This design was run with a modified .lib file in place of the original IHP SG13G2 PDK's. Gate delays, capacitances and power were changed (see the excerpt below), so these are not the results of the original IHP SG13G2. The PDK's .lef, .gds and wire RC files are unchanged.

==> src/rtl/minmax_tracker.sv <==
// minmax_tracker: per-frame running max/min tracker over a valid/ready stream.
// Tracks max, min, first-occurrence indices and a saturating sample count,
// then holds one result word until acknowledged.
// Optional frame sum accumulator enabled by defining MINMAX_TRACKER_SUM_EN.
//
// state  | meaning
// IDLE   | no frame open, ready for the first sample (result fields hold last frame)
// TRACK  | frame open, updating running extremes on each accepted sample
// REPORT | result presented on out_valid, input stalled until inp_ack
module minmax_tracker #(
  parameter int WIDTH   = 4,
  parameter int COUNT_W = 4
) (
  input  logic                       inp_clk,
  input  logic                       inp_rst_n,
  input  logic                       inp_valid,
  input  logic [WIDTH-1:0]           inp_data,
  input  logic                       inp_last,
  output logic                       out_ready,
  input  logic                       inp_clear,
  output logic                       out_valid,
  input  logic                       inp_ack,
  output logic [WIDTH-1:0]           out_max,
  output logic [WIDTH-1:0]           out_min,
  output logic [COUNT_W-1:0]         out_max_idx,
  output logic [COUNT_W-1:0]         out_min_idx,
  output logic [COUNT_W-1:0]         out_count,
  output logic                       out_sat,
  output logic [WIDTH+COUNT_W-1:0]   out_sum
);

  typedef enum logic [1:0] {IDLE, TRACK, REPORT} state_t;

  localparam logic [COUNT_W-1:0] CNT_MAX = '1;

  state_t               state_q;
  logic                 ready_q, valid_q, sat_q;
  logic [WIDTH-1:0]     max_q, min_q;
  logic [COUNT_W-1:0]   max_idx_q, min_idx_q, count_q;

  logic                 accept;
  logic                 gt_max, lt_min, cnt_full;
  logic [COUNT_W-1:0]   count_d;

  // Signed A>B from the sign and overflow of A-B, so -8 vs 7 orders correctly.
  function automatic logic signed_gt(input logic [WIDTH-1:0] a, input logic [WIDTH-1:0] b);
    logic [WIDTH-1:0] diff;
    logic             s;
    logic             v;
    diff = a - b;
    s    = diff[WIDTH-1];
    v    = (a[WIDTH-1] != b[WIDTH-1]) && (diff[WIDTH-1] != a[WIDTH-1]);
    return !(s ^ v) && (a != b);
  endfunction

  // Handshake, extreme comparisons and saturating next count.
  always_comb begin
    accept   = inp_valid && ready_q;
    gt_max   = signed_gt(inp_data, max_q);
    lt_min   = signed_gt(min_q, inp_data);
    cnt_full = (count_q == CNT_MAX);
    count_d  = cnt_full ? count_q : count_q + 1'b1;
  end

  // Frame FSM with registered handshake outputs and result fields.
  always_ff @(posedge inp_clk or negedge inp_rst_n) begin
    if (!inp_rst_n) begin
      state_q   <= IDLE;
      ready_q   <= 1'b0;
      valid_q   <= 1'b0;
      sat_q     <= 1'b0;
      max_q     <= '0;
      min_q     <= '0;
      max_idx_q <= '0;
      min_idx_q <= '0;
      count_q   <= '0;
    end else if (inp_clear) begin
      state_q   <= IDLE;
      ready_q   <= 1'b1;
      valid_q   <= 1'b0;
      sat_q     <= 1'b0;
      max_q     <= '0;
      min_q     <= '0;
      max_idx_q <= '0;
      min_idx_q <= '0;
      count_q   <= '0;
    end else begin
      case (state_q)
        IDLE: begin
          ready_q <= 1'b1;
          if (accept) begin
            max_q     <= inp_data;
            min_q     <= inp_data;
            max_idx_q <= '0;
            min_idx_q <= '0;
            count_q   <= COUNT_W'(1);
            sat_q     <= 1'b0;
            if (inp_last) begin
              state_q <= REPORT;
              ready_q <= 1'b0;
              valid_q <= 1'b1;
            end else begin
              state_q <= TRACK;
            end
          end
        end
        TRACK: begin
          if (accept) begin
            // Pre-increment count is the index; it pins at CNT_MAX once saturated.
            if (gt_max) begin
              max_q     <= inp_data;
              max_idx_q <= count_q;
            end
            if (lt_min) begin
              min_q     <= inp_data;
              min_idx_q <= count_q;
            end
            count_q <= count_d;
            if (cnt_full) sat_q <= 1'b1;
            if (inp_last) begin
              state_q <= REPORT;
              ready_q <= 1'b0;
              valid_q <= 1'b1;
            end
          end
        end
        REPORT: begin
          if (inp_ack) begin
            state_q <= IDLE;
            ready_q <= 1'b1;
            valid_q <= 1'b0;
          end
        end
        default: begin
          state_q <= IDLE;
          ready_q <= 1'b0;
          valid_q <= 1'b0;
        end
      endcase
    end
  end

`ifdef MINMAX_TRACKER_SUM_EN
  logic [WIDTH+COUNT_W-1:0] sum_q;
  logic [WIDTH+COUNT_W-1:0] sample_sext;

  // Sign-extend the sample to the accumulator width.
  always_comb begin
    sample_sext = {{COUNT_W{inp_data[WIDTH-1]}}, inp_data};
  end

  // Wrapping frame sum: loaded by the first sample, accumulated afterwards.
  always_ff @(posedge inp_clk or negedge inp_rst_n) begin
    if (!inp_rst_n) begin
      sum_q <= '0;
    end else if (inp_clear) begin
      sum_q <= '0;
    end else if (accept) begin
      if (state_q == IDLE) sum_q <= sample_sext;
      else                 sum_q <= sum_q + sample_sext;
    end
  end

  assign out_sum = sum_q;
`else
  assign out_sum = '0;
`endif

  assign out_ready   = ready_q;
  assign out_valid   = valid_q;
  assign out_max     = max_q;
  assign out_min     = min_q;
  assign out_max_idx = max_idx_q;
  assign out_min_idx = min_idx_q;
  assign out_count   = count_q;
  assign out_sat     = sat_q;

endmodule

==> config.mk <==
export PLATFORM = ihp-sg13g2
export DESIGN_NAME = minmax_tracker
export DESIGN_NICKNAME = d
export VERILOG_FILES = /design/src/rtl/minmax_tracker.sv
export SDC_FILE = /design/constraint.sdc
export NUM_CORES = 1
export LEC_CHECK = 0
export ABC_AREA = 1
export BUFFER_PORTS_ARGS = -buffer_cell sg13g2_buf_2
export CELL_PAD_IN_SITES_DETAIL_PLACEMENT = 1
export CELL_PAD_IN_SITES_GLOBAL_PLACEMENT = 1
export CORE_ASPECT_RATIO = 0.7
export CORE_MARGIN = 20
export CORE_UTILIZATION = 40
export CTS_CLUSTER_SIZE = 4
export DETAILED_ROUTE_END_ITERATION = 8
export LIB_FILES = /design/modified/sg13g2_stdcell_typ_1p20V_25C.lib
export PLACE_DENSITY = 0.92
export SETUP_SLACK_MARGIN = 0.02
export SLEW_MARGIN = 20
export SYNTH_ARGS = -nofsm -noshare
export SYNTH_HDL_FRONTEND = slang
export SYNTH_SLANG_ARGS = --single-unit
==> constraint.sdc <==
create_clock -name inp_clk -period 1.2 [get_ports inp_clk]
set_clock_uncertainty 0.05 [all_clocks]
set_input_delay 0.18 -clock inp_clk [delete_from_list [all_inputs] [get_ports inp_clk]]
set_output_delay 0.18 -clock inp_clk [all_outputs]
set_load 0.02 [all_outputs]
==> ihp-sg13g2_excerpts/config.mk <==
# Some lines of ihp-sg13g2/config.mk
# The design's config.mk overrides what is set with ?=.
export DONT_USE_CELLS += \
sg13g2_lgcp_1 \
sg13g2_sighold \
sg13g2_slgcp_1 \
sg13g2_dfrbp_2
export IO_PLACER_V ?= Metal2
export IO_PLACER_H ?= Metal3
export MIN_ROUTING_LAYER    ?= Metal2
export MAX_ROUTING_LAYER    ?= Metal5
==> ihp-sg13g2_excerpts/tech.lef <==
# Some lines of ihp-sg13g2/lef/sg13g2_tech.lef
LAYER Metal2
  TYPE ROUTING ;
  DIRECTION VERTICAL ;
  PITCH 0.48 ;
  WIDTH 0.20 ;
END Metal2
LAYER Metal3
  TYPE ROUTING ;
  DIRECTION HORIZONTAL ;
  PITCH 0.42 ;
  WIDTH 0.20 ;
END Metal3
LAYER Metal4
  TYPE ROUTING ;
  DIRECTION VERTICAL ;
  PITCH 0.48 ;
  WIDTH 0.20 ;
END Metal4
LAYER Metal5
  TYPE ROUTING ;
  DIRECTION HORIZONTAL ;
  PITCH 0.42 ;
  WIDTH 0.20 ;
END Metal5
# Some lines of ihp-sg13g2/lef/sg13g2_stdcell.lef
SITE CoreSite
  CLASS CORE ;
  SIZE 0.48 BY 3.78 ;
END CoreSite
==> ihp-sg13g2_excerpts/setRC.tcl <==
# Some lines of ihp-sg13g2/setRC.tcl
# Resistance in kohm and capacitance in pF, per um of wire. Final timing uses extracted values instead.
set_layer_rc -layer Metal2 -resistance 2.53519E-03 -capacitance 1.69121E-04
set_layer_rc -layer Metal3 -resistance 1.54329E-03 -capacitance 1.82832E-04
set_layer_rc -layer Metal4 -resistance 6.31424E-04 -capacitance 1.66454E-04
set_layer_rc -layer Metal5 -resistance 6.84051E-04 -capacitance 8.57431E-05
set_wire_rc -signal -resistance 2.07259E-03 -capacitance 1.73072E-04
set_wire_rc -clock -resistance 2.48603E-03 -capacitance 1.44812E-04
==> ihp-sg13g2_excerpts/modified/cells.lib <==
/* modified .lib (not the original values) */
/* Excerpt of the modified library that the flow read. Cells: for some kinds of gate, the type with
   the most total area after synthesis (run 1). Some cells of the worst setup path after synthesis
   (run 1) are included. Some of that path's arcs have their delay table, with only the index points
   near the path's slews and loads. The other tables are samples, cut to their first index points.
   Everything else is left out. */
/* /design/modified/sg13g2_stdcell_typ_1p20V_25C.lib (modified) */
library (sg13g2_stdcell_typ_1p20V_25C) {
  delay_model : table_lookup;
  capacitive_load_unit (1,pf);
  leakage_power_unit : "1pW";
  time_unit : "1ns";
  voltage_unit : "1V";
  input_threshold_pct_fall : 50;
  input_threshold_pct_rise : 50;
  nom_voltage : 1.2;
  output_threshold_pct_fall : 50;
  output_threshold_pct_rise : 50;
  slew_lower_threshold_pct_fall : 20;
  slew_lower_threshold_pct_rise : 20;
  slew_upper_threshold_pct_fall : 80;
  slew_upper_threshold_pct_rise : 80;
  power_lut_template (POWER_7x7ds1) {
    variable_1 : input_transition_time;
    variable_2 : total_output_net_capacitance;
  }
  lu_table_template (TIMING_DELAY_7x7ds1) {
    variable_1 : input_net_transition;
    variable_2 : total_output_net_capacitance;
  }
  power_lut_template (passive_POWER_7x1ds1) {
    variable_1 : input_transition_time;
  }
  cell (sg13g2_a21oi_1) {
    area : 9.072;
    cell_leakage_power : 187.742;
    pin (Y) {
      direction : "output";
      function : "!((A1*A2)+B1)";
      timing () {
        related_pin : "A1";
        timing_sense : negative_unate;
        timing_type : combinational;
        cell_fall (TIMING_DELAY_7x7ds1) {
          index_1 ("0.0186, 0.0966, 0.174");
          index_2 ("0.001, 0.0234");
          values ( \
            "0.0375128, 0.127563", \
            "0.065201, 0.167473", \
            "0.082523, 0.202574" \
          );
        }
      }
    }
    pin (A1) {
      direction : "input";
      capacitance : 0.0022303;
    }
    pin (A2) {
      direction : "input";
      capacitance : 0.00225662;
    }
    pin (B1) {
      direction : "input";
      capacitance : 0.00212993;
    }
  }
  cell (sg13g2_buf_1) {
    area : 7.2576;
    cell_leakage_power : 167.682;
    pin (X) {
      direction : "output";
      function : "A";
      timing () {
        related_pin : "A";
        timing_sense : positive_unate;
        timing_type : combinational;
        cell_fall (TIMING_DELAY_7x7ds1) {
          index_1 ("0.0186, 0.0966, 0.174");
          index_2 ("0.001, 0.0234, 0.039, 0.0648");
          values ( \
            "0.0511174, 0.104654, 0.138491, 0.194163", \
            "0.0829169, 0.137872, 0.171772, 0.227489", \
            "0.102258, 0.15856, 0.192566, 0.248432" \
          );
        }
      }
    }
    pin (A) {
      direction : "input";
      capacitance : 0.00215022;
    }
  }
  cell (sg13g2_dfrbpq_1) {
    area : 48.9888;
    cell_leakage_power : 678.986;
    pin (Q) {
      direction : "output";
      function : "IQ";
      timing () {
        related_pin : "CLK";
        timing_sense : non_unate;
        timing_type : rising_edge;
        cell_rise (TIMING_DELAY_7x7ds1) {
          index_1 ("0.0186, 0.0966");
          index_2 ("0.0234, 0.039");
          values ( \
            "0.265867, 0.317846", \
            "0.311642, 0.363761" \
          );
        }
      }
    }
    pin (CLK) {
      direction : "input";
      capacitance : 0.00224344;
      internal_power () {
        rise_power (passive_POWER_7x1ds1) {
          index_1 ("0.0186, 0.0966, 0.174");
          values ( \
            "0.00718042, 0.00692933, 0.00694648" \
          );
        }
      }
    }
    pin (D) {
      direction : "input";
      capacitance : 0.00114989;
    }
    pin (RESET_B) {
      direction : "input";
      capacitance : 0.00412019;
    }
    ff (IQ,IQN) {
      clear : "RESET_B'";
      clocked_on : "CLK";
      next_state : "D";
    }
  }
  cell (sg13g2_inv_1) {
    area : 5.4432;
    cell_leakage_power : 68.0435;
    pin (Y) {
      direction : "output";
      function : "!(A)";
      timing () {
        related_pin : "A";
        timing_sense : negative_unate;
        timing_type : combinational;
        cell_rise (TIMING_DELAY_7x7ds1) {
          index_1 ("0.0186, 0.0966, 0.174");
          index_2 ("0.001, 0.0234, 0.039");
          values ( \
            "0.0257059, 0.106121, 0.160171", \
            "0.0497917, 0.159224, 0.215427", \
            "0.0618241, 0.201288, 0.264046" \
          );
        }
      }
    }
    pin (A) {
      direction : "input";
      capacitance : 0.00252336;
    }
  }
  cell (sg13g2_mux2_1) {
    area : 18.144;
    cell_leakage_power : 295.607;
    pin (X) {
      direction : "output";
      function : "(!S*A0)+(S*A1)";
      timing () {
        related_pin : "A0";
        timing_sense : positive_unate;
        timing_type : combinational;
        cell_rise (TIMING_DELAY_7x7ds1) {
          index_1 ("0.0186, 0.0966, 0.174");
          index_2 ("0.001, 0.0234, 0.039");
          values ( \
            "0.0637652, 0.120764, 0.156591", \
            "0.0924288, 0.149696, 0.185601", \
            "0.111934, 0.169922, 0.205943" \
          );
        }
      }
    }
    pin (A0) {
      direction : "input";
      capacitance : 0.00305861;
    }
    pin (A1) {
      direction : "input";
      capacitance : 0.00317307;
    }
    pin (S) {
      direction : "input";
      capacitance : 0.00555534;
    }
  }
  cell (sg13g2_nand2_1) {
    area : 7.2576;
    cell_leakage_power : 76.3709;
    pin (Y) {
      direction : "output";
      function : "!(A*B)";
      timing () {
        related_pin : "B";
        timing_sense : negative_unate;
        timing_type : combinational;
        cell_fall (TIMING_DELAY_7x7ds1) {
          index_1 ("0.0186, 0.0966, 0.174");
          index_2 ("0.001, 0.0234, 0.039");
          values ( \
            "0.0368139, 0.134584, 0.201452", \
            "0.0626791, 0.173313, 0.241004", \
            "0.0776698, 0.206177, 0.277202" \
          );
        }
      }
      internal_power () {
        related_pin : "B";
        rise_power (POWER_7x7ds1) {
          index_1 ("0.0186, 0.0966, 0.174");
          index_2 ("0.001, 0.0234, 0.039");
          values ( \
            "0.0015537, 0.00167122, 0.00165156", \
            "0.00143219, 0.00156279, 0.00156693", \
            "0.00152486, 0.00151367, 0.00154323" \
          );
        }
      }
    }
    pin (A) {
      direction : "input";
      capacitance : 0.00297251;
    }
    pin (B) {
      direction : "input";
      capacitance : 0.00306746;
    }
  }
  cell (sg13g2_nor2_1) {
    area : 7.2576;
    cell_leakage_power : 116.093;
    pin (Y) {
      direction : "output";
      function : "!(A+B)";
      timing () {
        related_pin : "B";
        timing_sense : negative_unate;
        timing_type : combinational;
        cell_fall (TIMING_DELAY_7x7ds1) {
          index_1 ("0.0186, 0.0966, 0.174");
          index_2 ("0.001, 0.0234");
          values ( \
            "0.0219387, 0.0737406", \
            "0.0431965, 0.119781", \
            "0.0545436, 0.154157" \
          );
        }
      }
      internal_power () {
        related_pin : "B";
        rise_power (POWER_7x7ds1) {
          index_1 ("0.0186, 0.0966, 0.174");
          index_2 ("0.001, 0.0234, 0.039");
          values ( \
            "0.00128822, 0.00152917, 0.00153061", \
            "0.00124011, 0.00138309, 0.00140357", \
            "0.00132898, 0.00137033, 0.00138131" \
          );
        }
      }
    }
    pin (A) {
      direction : "input";
      capacitance : 0.00285824;
    }
    pin (B) {
      direction : "input";
      capacitance : 0.00274392;
    }
  }
  cell (sg13g2_o21ai_1) {
    area : 9.072;
    cell_leakage_power : 111.443;
    pin (Y) {
      direction : "output";
      function : "!((A1+A2)*B1)";
      timing () {
        related_pin : "A1";
        timing_sense : negative_unate;
        timing_type : combinational;
        cell_rise (TIMING_DELAY_7x7ds1) {
          index_1 ("0.0186, 0.0966, 0.174");
          index_2 ("0.001, 0.0234, 0.039");
          values ( \
            "0.0868939, 0.290715, 0.430279", \
            "0.123953, 0.332842, 0.472774", \
            "0.148049, 0.368895, 0.509339" \
          );
        }
      }
    }
    pin (A1) {
      direction : "input";
      capacitance : 0.00293325;
    }
    pin (A2) {
      direction : "input";
      capacitance : 0.00290632;
    }
    pin (B1) {
      direction : "input";
      capacitance : 0.00279238;
    }
  }
  cell (sg13g2_tielo) {
    area : 7.2576;
    cell_leakage_power : 87.3505;
    pin (L_LO) {
      direction : "output";
      function : "0";
    }
  }
  cell (sg13g2_xor2_1) {
    area : 14.5152;
    cell_leakage_power : 177.424;
    pin (X) {
      direction : "output";
      function : "(A^B)";
      timing () {
        related_pin : "A";
        timing_sense : non_unate;
        timing_type : combinational;
        cell_rise (TIMING_DELAY_7x7ds1) {
          index_1 ("0.0186, 0.0966");
          index_2 ("0.001, 0.0234, 0.039");
          values ( \
            "0.0704714, 0.2288, 0.33724", \
            "0.104808, 0.26852, 0.377312" \
          );
        }
      }
    }
    pin (A) {
      direction : "input";
      capacitance : 0.00471112;
    }
    pin (B) {
      direction : "input";
      capacitance : 0.0042112;
    }
  }
}
The following results are with the modified .lib, not the original.
The excerpt's cells in the synthesized netlist (run 1)
{ "synth_cell_usage": {"columns": ["cell_type", "count", "area_um2"], "rows": [
  ["dfrbpq_1", 25, 1224.7],
  ["nor2_1", 31, 225.0],
  ["nand2_1", 26, 188.7],
  ["inv_1", 27, 147.0],
  ["a21oi_1", 12, 108.9],
  ["buf_1", 11, 79.8],
  ["o21ai_1", 5, 45.4],
  ["mux2_1", 1, 18.1],
  ["xor2_1", 1, 14.5],
  ["tielo", 1, 7.3],
  ["other types (10)", 48, 466.1],
  ["total", 188, 2525.5]
]} }

Worst setup path after synthesis (run 1), arc by arc
OpenSTA, ideal clock, no wires.
{ "synth_launch": {"path_type": "reg-to-reg", "launch_clock_arrival_ns": 0.0000} }
{ "synth_path_arcs": {"columns": ["cell_type", "pins", "edges", "in_slew_ns", "output_load_pF", "cell_delay_ns", "t_out_ns"], "rows": [
  ["dfrbpq_1", "CLK->Q", "rise->rise", 0.0000, 0.0263, 0.2646, 0.2646],
  ["nand2_1", "B->Y", "rise->fall", 0.1377, 0.0054, 0.0944, 0.3589],
  ["inv_1", "A->Y", "fall->rise", 0.0591, 0.0052, 0.0562, 0.4152],
  ["a21oi_1", "A1->Y", "rise->fall", 0.0466, 0.0046, 0.0626, 0.4778],
  ["buf_1", "A->X", "fall->fall", 0.0491, 0.0278, 0.1272, 0.6050],
  ["buf_1", "A->X", "fall->fall", 0.0904, 0.0279, 0.1450, 0.7500],
  ["nor3_1", "A->Y", "fall->rise", 0.0908, 0.0028, 0.1167, 0.8666],
  ["nor2_1", "B->Y", "rise->fall", 0.0850, 0.0012, 0.0406, 0.9072]
]} }
{ "synth_capture": {"arrival_ns": 0.9072, "required_time_ns": 1.0067, "path_slack_ns": 0.0995} }

The following results are with the modified .lib, not the original.
==> results.json, run 1 <==
{
  "status": "complete, no violations",
  "yosysMostFrequentCell": "nor2_1",
  "crit_top_cell": "buf_2",
  "synth_flop_cell": "dfrbpq_1",
  "die_area_um2": 14370,
  "multiInputGateArea_um2": 1100,
  "p_clk_share_pct": 21.9,
  "clk_latency_ns": 0.19,
  "drc": 0,
  "setup-violations-final": 0,
  "peakVddDrop_v": 0.01082,
  "ys_seq_area_share_pct": 48.50,
  "io_pins": 41,
  "final_antenna_net_count": 0,
  "reg2reg_slack_ns": 0.13,
  "wl_mm": 6.006,
  "fin_crit_ns": 1.073,
  "start_util_pct": 44.16,
  "switching_share_pct": 29.26,
  "cts_buffers": 5,
  "dr.pass1.iters": 4,
  "rr_endpoint": "out_min[3]",
  "seq_area_um2": 1228,
  "seqPwrFrac_pct": 53.5,
  "rsz0062_at_grt": "no",
  "ctsRootBufferMaster": "buf_4",
  "reg2regPathDepth": 7,
  "slew_viol_final": 0,
  "min_period_over_period_pct": 89.46,
  "internal-power_mw": 1.135,
  "grt_pass1_wl_mm": 9.151,
  "overflow": 0,
  "crit_path_max_fanout": 7,
  "maxCapViolCount": 0,
  "clkSinkCount": 25,
  "gp_congestion": 0.4940,
  "p_leak_nw": 225.6,
  "synthMuxAreaShare_pct": 0.7184,
  "ys_types": 20,
  "slowest_delay_ns": 0.24,
  "fillers": 416,
  "crit_chain": "nand2_2 > inv_1 > a21oi_1 > buf_2 > buf_2 > nor3_1 > nor2_1",
  "grt_usage_pct": 5.923,
  "slowest_stage": "dfrbpq_2",
  "synth_warnings": 1,
  "synth.avg_cell_area_um2": 13.43,
  "rows": 16,
  "yosys_register_bits": 25,
  "synth_area_um2": 2526,
  "yosys.area_share.simple_pct": 31.11,
  "ys_top_cells_by_area": "dfrbpq_1 (48%), nor2_1 (8.9%), nand2_1 (7.5%)",
  "synth_compound_area_share_pct": 9.404,
  "stdcell_count": 244,
  "power.switching_uw": 469.5,
  "htreeDepth": 2,
  "worstMarginPinSlew_ns": 0.1994,
  "synth-xor-area-share_pct": 0.5748,
  "avgRoutedWirePerCell_um": 24.61,
  "cts_buffer_depth": 2,
  "die_h_um": 106.5,
  "viasPerCell": 5.516,
  "taps": 0,
  "endpoint_kind": "flip-flop",
  "detailed_place_hpwl_mm": 4.804,
  "path_buf_inv": 3,
  "clk_pin_slew_ns": 0.04,
  "grt_pass1_vias": 1393,
  "num_antenna_cells": 0,
  "slew_headroom_pct": 92.05,
  "drt_iter0_markers": 59,
  "cp_data_required_time_ns": 1.20,
  "comb_power_share_pct": 24.5,
  "syn_inst": 188,
  "drive_gt1_share_pct": 26.23,
  "cts_tree": "built",
  "r2r-start": "out_ready",
  "die_x_um": 135.0,
  "place_inst": 233,
  "num_vias": 1346,
  "path_class": "reg -> reg",
  "nets": 253,
  "p_per_area_nw_per_um2": 516.6,
  "max_freq_mhz": 931.6,
  "yosysTopAreaCell": "dfrbpq_1",
  "hold_path.class": "in -> async",
  "grt_max_degree": 9,
  "synth_common_cells": "nor2_1 (31), inv_1 (27), nand2_1 (26)",
  "finalHoldViolations": 0,
  "numPortBuffers": 32,
  "critPathLaunchType": "flip-flop",
  "synth_comb_area_leader": "simple AND/OR/NAND/NOR gates",
  "fin_setup_tns_ns": 0,
  "antenna_found_initial": 0,
  "drv_fanout": 0,
  "crit_family": "buffers and inverters",
  "core_um2": 5719,
  "syn_to_final_growth_pct": 22.99,
  "cp.arrival_ns": 1.07,
  "synth.top_cell.area_share_pct": 48.50
}
layer usage:
metal	wire, um	GRT usage (%)	vias to the layer above
Metal1	-	-	715
Metal2	3308	15.13	595
Metal3	2607	9.339	28
Metal4	70	0	8
Metal5	20	0	-
worst register-to-register path: stages (launching register included):
cell and delay [ns]:
dfrbpq_2 0.24, nand2_2 0.07, inv_1 0.06, a21oi_1 0.08, buf_2 0.11, buf_2 0.11, nor3_1 0.15, nor2_1 0.05
kinds of logic (layout without fill, tap and decap cells):
logic type,after synthesis,count (layout)
compound gates,24,24
mux,1,1
buf+inv,39,88
simple gates,97,97
other cells,1,8
flops,25,25
xor+xnor,1,1
final cells by class:
class / count / area share [%]
tie cells: 8 / 1.869
flip-flops and latches: 25 / 39.54
multi-input cells: 123 / 35.40
clock buffers: 8 / 3.213
inverters: 28 / 5.140
repair buffers: 52 / 14.84
cell usage in the layout, fill, tap and decap left out:
cell type and instances:
buf_2 40, nor2_1 31, inv_1 26, dfrbpq_1 23
nand2_1 22, nor3_1 14, buf_1 14, a21oi_1 12
nor2b_1 10, tielo 8, nand2_2 6, nand3_1 6
o21ai_1 5, a22oi_1 5, buf_4 5, nor3_2 4
nand2b_1 2, a21oi_2 2, dfrbpq_2 2, nor2_2 1
inv_4 1, inv_2 1, mux2_1 1, nor2b_2 1
xor2_1 1, buf_8 1
metrics by stage:
step | power [mW] | instance area [um2] | setup WS, ns | hold WS (ns) | utilization (%)
global route | 1.702 | 3106 | 0.02916 | 0.1845 | 54.31
CTS | 1.605 | 3023 | 0.03491 | 0.1860 | 52.86
finish | 1.605 | 3106 | 0.1265 | 0.1931 | 54.31
floorplan | 1.080 | 2576 | 0.09947 | 0.2464 | -
detailed placement | 1.246 | 2912 | 0.01356 | 0.2847 | 50.92
global placement | 1.230 | 2912 | 0.07770 | 0.2637 | 50.92
worst max path at each step:
stage                     endpoint        start  cells past startpoint  slack (ns)
global placement        out_min[1]    inp_clear                      8        0.08
global route        out_min_idx[0]   state_q[1]                      8        0.03
floorplan               out_min[0]    out_ready                      7         0.1
CTS                     out_min[0]    out_ready                      7        0.03
detailed placement      out_min[1]  inp_data[3]                      8        0.01
finish                  out_min[3]    out_ready                      7        0.13
power groups by stage:
stage,registers (mW),clock network [mW],logic (mW)
detailed placement,0.867,0,0.379
CTS,0.859,0.362,0.384
finish,0.859,0.352,0.394
floorplan,0.917,0,0.163
global route,0.868,0.395,0.439
global placement,0.863,0,0.366
state kept, by name (all words and copies together), names as in the netlist:
name / count
out_count: 4
out_max: 4
out_max_idx: 4
out_min: 4
out_min_idx: 4
state_q: 2
out_ready: 1
out_sat: 1
out_valid: 1
repair_timing:
item                                   in CTS  in global routing
setup endpoints to repair                   4                 20
setup buffers                               0                  3
resized for setup                           3                 12
hold buffers                                0                  0
endpoints found under the hold margin       0                  0
pin swaps                                   0                  1
(Power assumes the default switching activity.)
==> run 2: changes to the inputs <==
--- a/config.mk
+++ b/config.mk
@@ -5,13 +5,12 @@
 export SDC_FILE = /design/constraint.sdc
 export NUM_CORES = 1
 export LEC_CHECK = 0
-export ABC_AREA = 1
 export BUFFER_PORTS_ARGS = -buffer_cell sg13g2_buf_2
 export CELL_PAD_IN_SITES_DETAIL_PLACEMENT = 1
 export CELL_PAD_IN_SITES_GLOBAL_PLACEMENT = 1
 export CORE_ASPECT_RATIO = 0.7
 export CORE_MARGIN = 20
-export CORE_UTILIZATION = 40
+export CORE_UTILIZATION = 41
 export CTS_CLUSTER_SIZE = 4
 export DETAILED_ROUTE_END_ITERATION = 8
 export LIB_FILES = /design/modified/sg13g2_stdcell_typ_1p20V_25C.lib
==> constraint.sdc (replaced) <==
create_clock -name inp_clk -period 1.2 [get_ports inp_clk]
set_clock_uncertainty 0.05 [all_clocks]
set_input_delay 0.3 -clock inp_clk [delete_from_list [all_inputs] [get_ports inp_clk]]
set_output_delay 0.3 -clock inp_clk [all_outputs]
set_load 0.02 [all_outputs]
The following results are with the modified .lib, not the original.
==> run 2 against run 1 <==
  * The run now ends with setup timing unresolved
  * Total power shrank 9.1%
  * Register-to-register slack worse by 0.19 ns
  * Area after synthesis grew 8.5%
  * Worst setup slack worse by 0.19 ns
  * Die area increased by 3.9%
  * Worst hold slack improved by 0.089 ns
  * Count of clock-buffer cells in the layout stayed put
  * Clock power rose by 2%
  * Global-route usage grew 0.73 points
  * Cell count is 17% higher
  * Largest cell class is now multi-input combinational cells
  * Largest power group unchanged
==> results.json, run 2 <==
{
  "grt_pass1_vias": 1739,
  "slowest_delay_ns": 0.24,
  "start_util_pct": 43.76,
  "syn_inst": 195,
  "peakVddDrop_v": 0.003146,
  "synth_area_um2": 2740,
  "yosys_register_bits": 25,
  "yosys.area_share.simple_pct": 28.61,
  "fin_crit_ns": 1.262,
  "io_pins": 41,
  "cts_buffer_depth": 2,
  "ys_types": 26,
  "num_vias": 1630,
  "rows": 17,
  "drc": 0,
  "drv_fanout": 0,
  "crit_path_max_fanout": 7,
  "hold_path.class": "reg -> reg",
  "ys_seq_area_share_pct": 44.70,
  "slew_viol_final": 0,
  "slowest_stage": "dfrbpq_2",
  "critPathLaunchType": "flip-flop",
  "cp_data_required_time_ns": 1.19,
  "max_freq_mhz": 792.6,
  "synthMuxAreaShare_pct": 0,
  "die_area_um2": 14930,
  "die_h_um": 108.4,
  "grt_pass1_wl_mm": 11.32,
  "endpoint_kind": "flip-flop",
  "clkSinkCount": 25,
  "setup-violations-final": 11,
  "status": "finished, violations left",
  "clk_pin_slew_ns": 0.05,
  "drive_gt1_share_pct": 27.37,
  "synth-xor-area-share_pct": 0,
  "cts_buffers": 5,
  "yosysMostFrequentCell": "dfrbpq_1",
  "avgRoutedWirePerCell_um": 25.95,
  "drt_iter0_markers": 69,
  "post-route-util_pct": 57.75,
  "ys_top_cells_by_area": "dfrbpq_1 (45%), o21ai_1 (6.6%), inv_1 (4.2%)",
  "numPortBuffers": 32,
  "dpl_cell_area_um2": 3366,
  "maxCapViolCount": 0,
  "violations": "setup timing",
  "taps": 0,
  "viasPerCell": 5.719,
  "cts_tree": "built",
  "crit_top_cell": "a221oi_1",
  "path_class": "reg -> reg",
  "synth_compound_area_share_pct": 16.89,
  "overflow": 0,
  "wl_mm": 7.395,
  "final_common_cell": "buf_2",
  "p_per_area_nw_per_um2": 403.4,
  "synth_warnings": 1,
  "synth_common_cells": "dfrbpq_1 (25), inv_1 (21), o21ai_1 (20)",
  "yosysTopAreaCell": "dfrbpq_1",
  "slew_headroom_pct": 90.89,
  "antenna_found_initial": 0,
  "core_um2": 6261,
  "dr.pass1.iters": 4,
  "p_leak_nw": 222.5,
  "ctsRootBufferMaster": "buf_4",
  "cp.arrival_ns": 1.25,
  "fin_ws_ns": -0.06171,
  "grt_max_degree": 9,
  "num_antenna_cells": 0,
  "syn_to_final_growth_pct": 31.99,
  "clk_latency_ns": 0.19,
  "htreeDepth": 2,
  "min_period_over_period_pct": 105.1,
  "final_antenna_net_count": 0,
  "cts_hold_buf": 0,
  "rsz0062_at_grt": "yes",
  "synth_flop_cell": "dfrbpq_1",
  "grt_usage_pct": 6.656,
  "finalHoldViolations": 0,
  "final_cell_mix": "buf_2 (49), buf_1 (41), inv_1 (21)",
  "fillers": 470,
  "synth.avg_cell_area_um2": 14.05,
  "gp_congestion": 0.5363,
  "nets": 294,
  "crit_chain": "nand2b_1 > a221oi_1 > buf_1 > nor3_1 > a221oi_1 > buf_2 > o21ai_1",
  "die_x_um": 137.7,
  "detailed_place_hpwl_mm": 5.783,
  "fin_area_um2": 3616,
  "synth_comb_area_leader": "simple AND/OR/NAND/NOR gates",
  "worstMarginPinSlew_ns": 0.2285,
  "synth.top_cell.area_share_pct": 44.70
}
run 2: changes by cell type after synthesis, moves of 5 or more:
cell,previous run,this run
nor3_1,18,9
nor2_1,31,15
nand4_1,0,9
inv_1,27,21
or2_1,0,9
nor2b_1,10,5
o21ai_1,5,20
nand2_1,26,6
nand3_1,6,12
a221oi_1,0,6
a21o_1,0,5
nand2b_1,2,12
run 2: path summary, 6_finish.rpt:
path	startpoint	endpoint	slack (ns)	depth (start not counted)
worst max-delay path	out_max[1]	out_max[0]	-0.06	7
worst min register to register	out_sat	out_sat	0.28	2
worst min-delay path	out_sat	out_sat	0.28	2
min in group asynchronous	inp_rst_n	out_min_idx[1]	0.30	1
worst max register to register	out_max[1]	out_max[0]	-0.06	7
max in group asynchronous	inp_rst_n	out_min[2]	0.49	2
run 2: cell families after synthesis:
kind of cell | after synthesis
and+or+nand+nor | 86
AOI/OAI and AO/OA | 45
DFF | 25
buffers and inverters | 38
other | 1
run 2: metal layers:
metal / GRT usage [%] / wire length [um] / vias up
Metal5: 0 / 0 / -
Metal4: 0 / 178 / 0
Metal3: 10.78 / 3233 / 38
Metal2: 16.51 / 3982 / 746
Metal1: - / - / 846
run 2: area by class of cell:
| cell class | count | area [um2] | share of cell area [%] |
|---|---|---|---|
| flip-flops and latches | 25 | 1239 | 34.27 |
| repair buffers | 91 | 809.2 | 22.38 |
| multi-input cells | 131 | 1277 | 35.32 |
| tie cells | 8 | 58.06 | 1.606 |
| clock buffers | 8 | 99.79 | 2.760 |
| inverters | 22 | 132.5 | 3.663 |
run 2: where the power goes:
group          total [mW]  switching [mW]  internal (mW)
Sequential          0.789          0.0249          0.764
Combinational       0.311           0.188          0.124
Clock               0.359           0.175          0.183
Total                1.46           0.388           1.07
run 2: stage by stage:
step	setup TNS, ns	total power [mW]	hold slack, ns	setup WS, ns	instances
after detailed placement	-2.645	1.071	0.2685	-0.2508	267
after CTS	-0.1828	1.440	0.2782	-0.03699	281
after floorplan	-0.007652	0.9394	0.3018	-0.003026	202
after global routing	-1.516	1.529	0.2940	-0.1456	285
final	-0.4096	1.459	0.2820	-0.06171	285
after global placement	-1.782	1.057	0.2530	-0.1741	267
run 2: worst max-delay path: cells and delay by family, from the launching register on:
kind / cells / cell delay (ns)
buffers and inverters: 2 / 0.26
DFF: 1 / 0.24
AOI/OAI and AO/OA: 3 / 0.41
and+or+nand+nor: 2 / 0.15
run 2: what timing repair did:
| action | in CTS | in global routing |
|---|---|---|
| endpoints found under the hold margin | 0 | 0 |
| setup buffers | 6 | 4 |
| endpoints found under the setup margin | 14 | 18 |
| resized for setup | 6 | 13 |
| pin swaps | 14 | 5 |
